### config.mk
export PLATFORM = ihp-sg13g2
export DESIGN_NAME = axis_fifo_scheduler
export DESIGN_NICKNAME = d
export VERILOG_FILES = /design/src/rtl/axis_fifo_scheduler.sv
export SDC_FILE = /design/constraint.sdc
export NUM_CORES = 1
export LEC_CHECK = 0
export ABC_AREA = 0
export ABC_CLOCK_PERIOD_IN_PS = 8900
export BUFFER_PORTS_ARGS = -buffer_cell sg13g2_buf_4
export CAP_MARGIN = 15
export CORE_MARGIN = 20
export CORE_UTILIZATION = 55
export CTS_CLUSTER_SIZE = 4
export DETAILED_ROUTE_END_ITERATION = 7
export GPL_ROUTABILITY_DRIVEN = 0
export HOLD_SLACK_MARGIN = 0.02
export PLACE_DENSITY = 0.73
export SLEW_MARGIN = 20
export SYNTH_ARGS = -nofsm -noshare
export SYNTH_HDL_FRONTEND = slang
export SYNTH_SLANG_ARGS = --single-unit
### constraint.sdc
create_clock -name clk -period 8.9 [get_ports clk]
set_input_delay 0 -clock clk [delete_from_list [all_inputs] [get_ports clk]]
set_output_delay 0 -clock clk [all_outputs]
set_load 0.01 [all_outputs]
### src/rtl/axis_fifo_scheduler.sv
`default_nettype none
// ---------------------------------------------------------------------------
// axis_fifo_scheduler: round-robin packet scheduler over NUM_CH AXIS FIFOs.
// Optional beat watchdog enabled by defining SCHED_WATCHDOG_EN.  Rev 1.0
// ---------------------------------------------------------------------------
module axis_fifo_scheduler #(
  parameter int NUM_CH    = 14,
  parameter int MAX_BEATS = 1024
) (
  input  logic              clk,
  input  logic              rst_n,
  input  logic              sched_en,
  input  logic [NUM_CH-1:0] src_tvalid,
  input  logic [NUM_CH-1:0] src_tlast,
  input  logic              dst_tready,
  output logic [7:0]        bus_sel,
  output logic              busy,
  output logic              pkt_done
`ifdef SCHED_WATCHDOG_EN
  , output logic            wdog_err
`endif
);

  typedef enum logic [1:0] {
    IDLE = 2'd0,
    ARB  = 2'd1,
    XFER = 2'd2
  } state_t;

  state_t      state;
  state_t      state_n;
  logic [7:0]  bus_sel_n;
  logic        pkt_done_n;
  logic [6:0]  rr_ptr;
  logic [6:0]  rr_ptr_n;
  logic [15:0] beat_cnt;
  logic [15:0] beat_cnt_n;

  logic [6:0]  grant;
  logic [6:0]  next_ptr;
  logic        sel_valid;
  logic        sel_last;
  logic        beat_acc;

  logic        arb_found;
  logic [6:0]  arb_idx;
  logic [7:0]  arb_dist;
  logic [7:0]  arb_best;

  // The low 7 bits of the registered select code are the granted channel.
  assign grant    = bus_sel[6:0];
  assign next_ptr = (grant == 7'(NUM_CH - 1)) ? 7'd0 : grant + 7'd1;
  assign busy     = (state == XFER);
  assign beat_acc = sel_valid & dst_tready;

  always_comb begin
    sel_valid = 1'b0;
    sel_last  = 1'b0;
    for (int i = 0; i < NUM_CH; i++) begin
      if (grant == 7'(i)) begin
        sel_valid = src_tvalid[i];
        sel_last  = src_tlast[i];
      end
    end
  end

  // Round-robin pick: smallest forward distance from rr_ptr among valid channels.
  always_comb begin
    arb_found = 1'b0;
    arb_idx   = 7'd0;
    arb_dist  = 8'd0;
    arb_best  = 8'hFF;
    for (int j = 0; j < NUM_CH; j++) begin
      if (src_tvalid[j]) begin
        if (7'(j) >= rr_ptr)
          arb_dist = {1'b0, 7'(j)} - {1'b0, rr_ptr};
        else
          arb_dist = {1'b0, 7'(j)} + 8'(NUM_CH) - {1'b0, rr_ptr};
        if (arb_dist < arb_best) begin
          arb_best  = arb_dist;
          arb_idx   = 7'(j);
          arb_found = 1'b1;
        end
      end
    end
  end

`ifdef SCHED_WATCHDOG_EN
  logic wdog_err_n;
  logic limit_hit;

  assign limit_hit = ((beat_cnt + 16'd1) == 16'(MAX_BEATS));
`endif

  always_comb begin
    state_n    = state;
    bus_sel_n  = bus_sel;
    pkt_done_n = 1'b0;
    rr_ptr_n   = rr_ptr;
    beat_cnt_n = beat_cnt;
`ifdef SCHED_WATCHDOG_EN
    wdog_err_n = wdog_err;
`endif
    case (state)
      IDLE: begin
        bus_sel_n = 8'd0;
        if (sched_en && (|src_tvalid))
          state_n = ARB;
      end
      ARB: begin
        if (arb_found) begin
          bus_sel_n = {1'b1, arb_idx};
          state_n   = XFER;
        end else begin
          bus_sel_n = 8'd0;
          state_n   = IDLE;
        end
      end
      XFER: begin
        if (beat_acc) begin
          if (sel_last) begin
            state_n    = IDLE;
            bus_sel_n  = 8'd0;
            pkt_done_n = 1'b1;
            beat_cnt_n = 16'd0;
            rr_ptr_n   = next_ptr;
          end else begin
            beat_cnt_n = beat_cnt + 16'd1;
`ifdef SCHED_WATCHDOG_EN
            // A beat that reaches the limit without tlast forces the exit.
            if (limit_hit) begin
              state_n    = IDLE;
              bus_sel_n  = 8'd0;
              beat_cnt_n = 16'd0;
              rr_ptr_n   = next_ptr;
              wdog_err_n = 1'b1;
            end
`endif
          end
        end
      end
      default: begin
        state_n   = IDLE;
        bus_sel_n = 8'd0;
      end
    endcase
  end

  always_ff @(posedge clk or negedge rst_n) begin
    if (!rst_n) begin
      state    <= IDLE;
      bus_sel  <= 8'd0;
      pkt_done <= 1'b0;
      rr_ptr   <= 7'd0;
      beat_cnt <= 16'd0;
    end else begin
      state    <= state_n;
      bus_sel  <= bus_sel_n;
      pkt_done <= pkt_done_n;
      rr_ptr   <= rr_ptr_n;
      beat_cnt <= beat_cnt_n;
    end
  end

`ifdef SCHED_WATCHDOG_EN
  always_ff @(posedge clk or negedge rst_n) begin
    if (!rst_n)
      wdog_err <= 1'b0;
    else
      wdog_err <= wdog_err_n;
  end
`endif

endmodule
`default_nettype wire

==> metrics.yaml, run 1 <==
cts_tree: "built"
critPathTopFamily: "compound AO/OA/AOI/OAI gates"
gr-total-overflow: 0
cts_buffer_depth: 2
dr.max_layer_used: "Metal5"
mostFrequentLayoutCells: "76 x o21ai_1, 69 x nor2_1, 69 x nand2_1"
arrival_ns: 6.43
die_h_um: 155
seq_area_frac_synth: 0.0871
path_buf_inv: 3
start_util: 0.582
netlist.area_leader.share: 0.0943
vias: 5353
cts_buffers: 3
tightestPinTransition_ns: 0.475
first_global_vias: 5046
place_worst_setup_slack_ns: 2.77
final.setup.tns_ns: 0
core_area_um2: 12600
layout_commonest_cell: "o21ai_1"
reg2regPathDepth: 30
wl_metal3_mm: 9.27
holdPathStages: 4
max_freq_mhz: 157
pin_count: 42
yosys-top-cells-area: "o21ai_1 9.4%, dfrbpq_1 8.7%, a21oi_1 7.7%"
drv_fanout: 0
status: "finished clean"
wl_metal2_mm: 8.54
hold-path-endpoint: "rr_ptr[3]"
area_growth_pct: 5.16
stdcell_count: 731
nets: 764
drv_cap: 0
drive_above_1_share: 0.0793
final_antenna_net_count: 0
max_stage_delay_ns: 0.43
drtIter0Drc: 430
drc_errors: 0
dieArea_um2: 24100
yosysTopAreaCell: "o21ai_1"
crit_fanout: 8
clock_latency_ns: 0.18
post-dp-hpwl_mm: 16.2
rsz0062_at_grt: "no"
reg2reg_to: "state[1]"
metal4WireLength_mm: 1.35
rows: 29
relSlewSlack: 0.811
cts_sinks: 13
ys_ff_latch: 13
r2r_start: "rr_ptr[4]"
setup_viol: 0
grtUsageTotal: 0.106
maxSlewViolCount: 0
syn_avg_cell_area_um2: 10.5
antenna-diode-count: 0
grt_max_degree: 9
fin_worst_skew_ns: 0.00738
grt_pass1_wl_mm: 30.5
cts_resized: 0
crit_path_end_kind: "register"
numPortBuffers: 38
slowest_stage: "a221oi_1"
antenna_found_initial: 0
finalHoldViolCount: 0
period_share: 0.717
wl_per_cell_um: 26.3
synth_area_um2: 7310
synthDistinctLibCells: 41
fin_ws_ns: 2.52
min_path_type: "in -> reg"
syn_inst: 694
nWellTaps: 0
htreeDepth: 1
clkTransAtPathRegs_ns: 0.05
min_period_ns: 6.38
crit_path_start_kind: "register"
wl_mm: 19.2
worst-r2r-setup-slack_ns: 2.52
drtPass1Iterations: 4
dp_cells: 725
critical_path_class: "reg -> reg"
viasPerCell: 7.32
root_buffer: "buf_4"
crit_required_ns: 8.95
die_w_um: 155
yosysWarnings: 1
min_from: "dst_tready"
[worst reg2reg max path, delay by kind of cell (launching register included)]
kind	cells	stage delay, ns
AOI/OAI and AO/OA	17	3.85
buffers and inverters	3	0.50
DFF	1	0.24
and+or+nand+nor	10	1.67
[layout make-up]
type | instances | area, µm²
Clock buffer | 3 | 43.5
Clock inverter | 1 | 5.44
Fill cell | 731 | 4880
Inverter | 37 | 207
Multi-Input combinational cell | 590 | 5870
Sequential cell | 13 | 637
Tie cell | 3 | 21.8
Timing Repair Buffer | 84 | 904
[cell usage after synthesis (all sizes together)]
library cell / instances
or3: 7
buf: 53
nand4: 10
nor2b: 28
mux4: 2
xor2: 1
inv: 37
o21ai: 76
nand3b: 6
a221oi: 37
nor3: 13
nor4: 9
or2: 13
nand2: 71
mux2: 4
dfrbpq: 13
tielo: 1
a21o: 31
and2: 32
or4: 2
nand3: 26
nand2b: 25
nor2: 71
and4: 5
a21oi: 67
a22oi: 28
xnor2: 15
and3: 11
[worst max path at each step]
| stage | cells past startpoint | endpoint | start |
|---|---|---|---|
| after floorplan | 35 | state[1] | rr_ptr[3] |
| after global placement | 32 | state[1] | rr_ptr[1] |
| after detailed placement | 32 | state[1] | rr_ptr[1] |
| after CTS | 29 | state[1] | rr_ptr[1] |
| after global routing | 32 | state[1] | rr_ptr[1] |
| final | 30 | state[1] | rr_ptr[4] |
[metal layers]
metal,vias up,GRT usage
Metal1,2561,-
Metal4,6,0.00403
Metal3,308,0.180
Metal5,-,0
Metal2,2478,0.245
[flip-flops by register name, summed over array words and instances, names as in the netlist]
name      flops
bus_sel       5
pkt_done      1
rr_ptr        5
state         2
[what timing repair did]
item / in CTS / in global routing
endpoints found under the hold margin: 3 / 0
setup buffers: 0 / 0
hold buffers: 2 / 0
[cell families (layout without fill, tap and decap cells)]
kind of cell | Yosys count | count (layout) | share of synthesized area
compound gates | 239 | 239 | 0.350
other cells | 1 | 3 | 0.000992
flops | 13 | 13 | 0.0871
xor+xnor | 16 | 16 | 0.0318
simple gates | 329 | 329 | 0.401
mux | 6 | 6 | 0.0203
buf+inv | 90 | 125 | 0.109
[stage by stage]
stage / hold slack [ns] / cell area (µm²) / util
4_1_cts: 0.114 / 7690 / 0.612
5_1_grt: 0.147 / 7690 / 0.612
2_1_floorplan: 0.0905 / 7330 / -
3_3_place_gp: 0.155 / 7610 / 0.605
3_5_place_dp: 0.158 / 7610 / 0.605
6_report: 0.115 / 7690 / 0.612
Power of run 1 is not shown: default switching activity piles up to over one toggle a cycle in this logic, so the estimate is an artifact.
==> run 2: changes to the inputs <==
- ABC_CLOCK_PERIOD_IN_PS: 8900 -> 5200
- PLACE_DENSITY: 0.73 -> 0.76
- clock period: 8.9 -> 5.2 ns (I/O delays scaled with it)
==> run 2 against run 1 <==
Compared with the run above:
- sequential cell count did not move
- setup slack got worse by 2.5 ns
- die area is the same
- critical path type unchanged
- utilization up 6.9 points
- clock skew decreased by 0.0041 ns
- via count up 9.9%
- first-iteration DRC count is 41% higher
- wire length up 9.4%
- critical endpoint is now bus_sel[3]
- clock-buffer cell count stayed put
- critical path depth up 6
- non-clock buffer count grew 91
==> metrics.yaml, run 2 (synthesized netlist as in run 1, its figures left out) <==
status: "finished clean"
slowest_stage: "a221oi_1"
drv_fanout: 0  # unchanged
holdPathStages: 5  # +1
stdcell_count: 822  # +12%
first_global_vias: 5164  # +2.3%
finalHoldViolCount: 0  # unchanged
viasPerCell: 7.16  # -2.3%
cts_tree: "built"
hold-path-endpoint: "bus_sel[0]"
start_util: 0.582  # unchanged
grt_pass1_wl_mm: 31.7  # +3.6%
die_h_um: 155  # unchanged
r2r_start: "rr_ptr[2]"
final_antenna_net_count: 0  # unchanged
area_growth_pct: 17.0
post-dp-hpwl_mm: 16.3  # +0.91%
pin_count: 42  # unchanged
mostFrequentLayoutCells: "106 x buf_1, 76 x o21ai_1, 67 x nor2_1"
crit_required_ns: 5.26  # -3.69 ns
worst-r2r-setup-slack_ns: 0.03  # -2.49 ns
max_freq_mhz: 194  # +24%
min_from: "src_tvalid[13]"
clkTransAtPathRegs_ns: 0.05  # about the same
fill_cells: 703  # -3.8%
crit_path_end_kind: "register"
antenna_found_initial: 0  # unchanged
drtIter0Drc: 607  # +41%
wl_per_cell_um: 25.5  # -2.7%
nWellTaps: 0  # unchanged
rsz0062_at_grt: "yes"
nets: 855  # +12%
clock_latency_ns: 0.17  # about the same
period_share: 0.993  # +0.276
max_stage_delay_ns: 0.28  # -0.15 ns
fin_worst_skew_ns: 0.00327  # -0.00411 ns
numPortBuffers: 38  # unchanged
dp_cells: 742  # +2.3%
rows: 29  # unchanged
dieArea_um2: 24100  # unchanged
drive_above_1_share: 0.136  # +0.0569
layout_commonest_cell: "buf_1"
relSlewSlack: 0.852  # +0.0410
htreeDepth: 1  # unchanged
drv_cap: 0  # unchanged
gr-total-overflow: 0  # unchanged
maxSlewViolCount: 0  # unchanged
root_buffer: "buf_4"
vias: 5883  # +9.9%
setup_viol: 0  # unchanged
tightestPinTransition_ns: 0.372  # -0.103 ns
core_area_um2: 12600  # unchanged
reg2regPathDepth: 36  # +20%
min_period_ns: 5.17  # -1.21 ns
reg.largest.list: "bus_sel x5, rr_ptr x5, state x2"
crit_fanout: 6  # -2
drtPass1Iterations: 5  # +1
min_path_type: "in -> reg"
cp_common_cell: "o21ai_1"
antenna-diode-count: 0  # unchanged
cts_buffers: 3  # unchanged
cts_sinks: 13  # unchanged
drc_errors: 0  # unchanged
grtUsageTotal: 0.109  # +0.00358
wl_mm: 21.0  # +9.4%
die_w_um: 155  # unchanged
reg2reg_to: "bus_sel[3]"
arrival_ns: 5.22  # -1.21 ns
cts_buffer_depth: 2  # unchanged
crit_path_start_kind: "register"
critical_path_class: "reg -> reg"
grt_max_degree: 9  # unchanged
-- run 2: cell count changes in the layout (fill, tap and decap cells not counted), moves of 4 or more --
cell      before  now
buf_2          0   20
buf_1         44  106
dfrbpq_1      13    8
nor2b_2        1    5
buf_4         41   49
dfrbpq_2       0    5
nor2b_1       27   23
-- run 2: area by class of cell --
class                   count  area, µm²  area share
flip-flops and latches     13        646      0.0755
tie cells                   3       21.8     0.00255
clock buffers               3       43.5     0.00509
clock inverters             1       5.44    0.000636
inverters                  37        209      0.0244
multi-input cells         590       5950       0.696
repair buffers            175       1670       0.196
-- run 2: critical path: cells and delay by family (launching register included) --
family                 cells  cell delay (ns)
buffers and inverters      9             1.19
AOI/OAI and AO/OA         16             2.10
and+or+nand+nor           10             1.32
muxes                      1             0.21
DFF                        1             0.23
-- run 2: worst max path at each step --
stage / start / endpoint / slack [ns]
2_1_floorplan: rr_ptr[3] / state[1] / 0.66
3_3_place_gp: rr_ptr[1] / state[1] / -0.03
3_5_place_dp: rr_ptr[1] / state[1] / -0.40
4_1_cts: rr_ptr[1] / bus_sel[7] / 0.01
5_1_grt: rr_ptr[1] / bus_sel[3] / -0.31
6_report: rr_ptr[2] / bus_sel[3] / 0.03
-- run 2: through the flow --
stage	cell area, µm²	TNS (ns)	setup slack [ns]	hold WS [ns]	util
3_5_place_dp	7740	-2.01	-0.399	0.158	0.615
4_1_cts	7950	0	0.0132	0.160	0.632
2_1_floorplan	7330	0	0.659	0.0905	-
3_3_place_gp	7740	-0.0410	-0.0264	0.155	0.615
5_1_grt	8550	-1.56	-0.308	0.184	0.680
6_report	8550	0	0.0346	0.164	0.680
-- run 2: timing repair --
action                                 CTS  global route
gates resized for setup                  2            50
setup buffers                           16            58
pin swaps                                8            55
setup endpoints to repair                6             6
gates cloned                             0             0
endpoints found under the hold margin    3             0
hold buffers                             2             0
-- run 2: routing by layer --
layer	global-route usage	vias up	routed length, µm
Metal4	0.00115	14	2190
Metal2	0.270	2688	9270
Metal3	0.176	445	9470
Metal5	0	-	63
Metal1	-	2736	-
Power of run 2 is left out for the same reason.
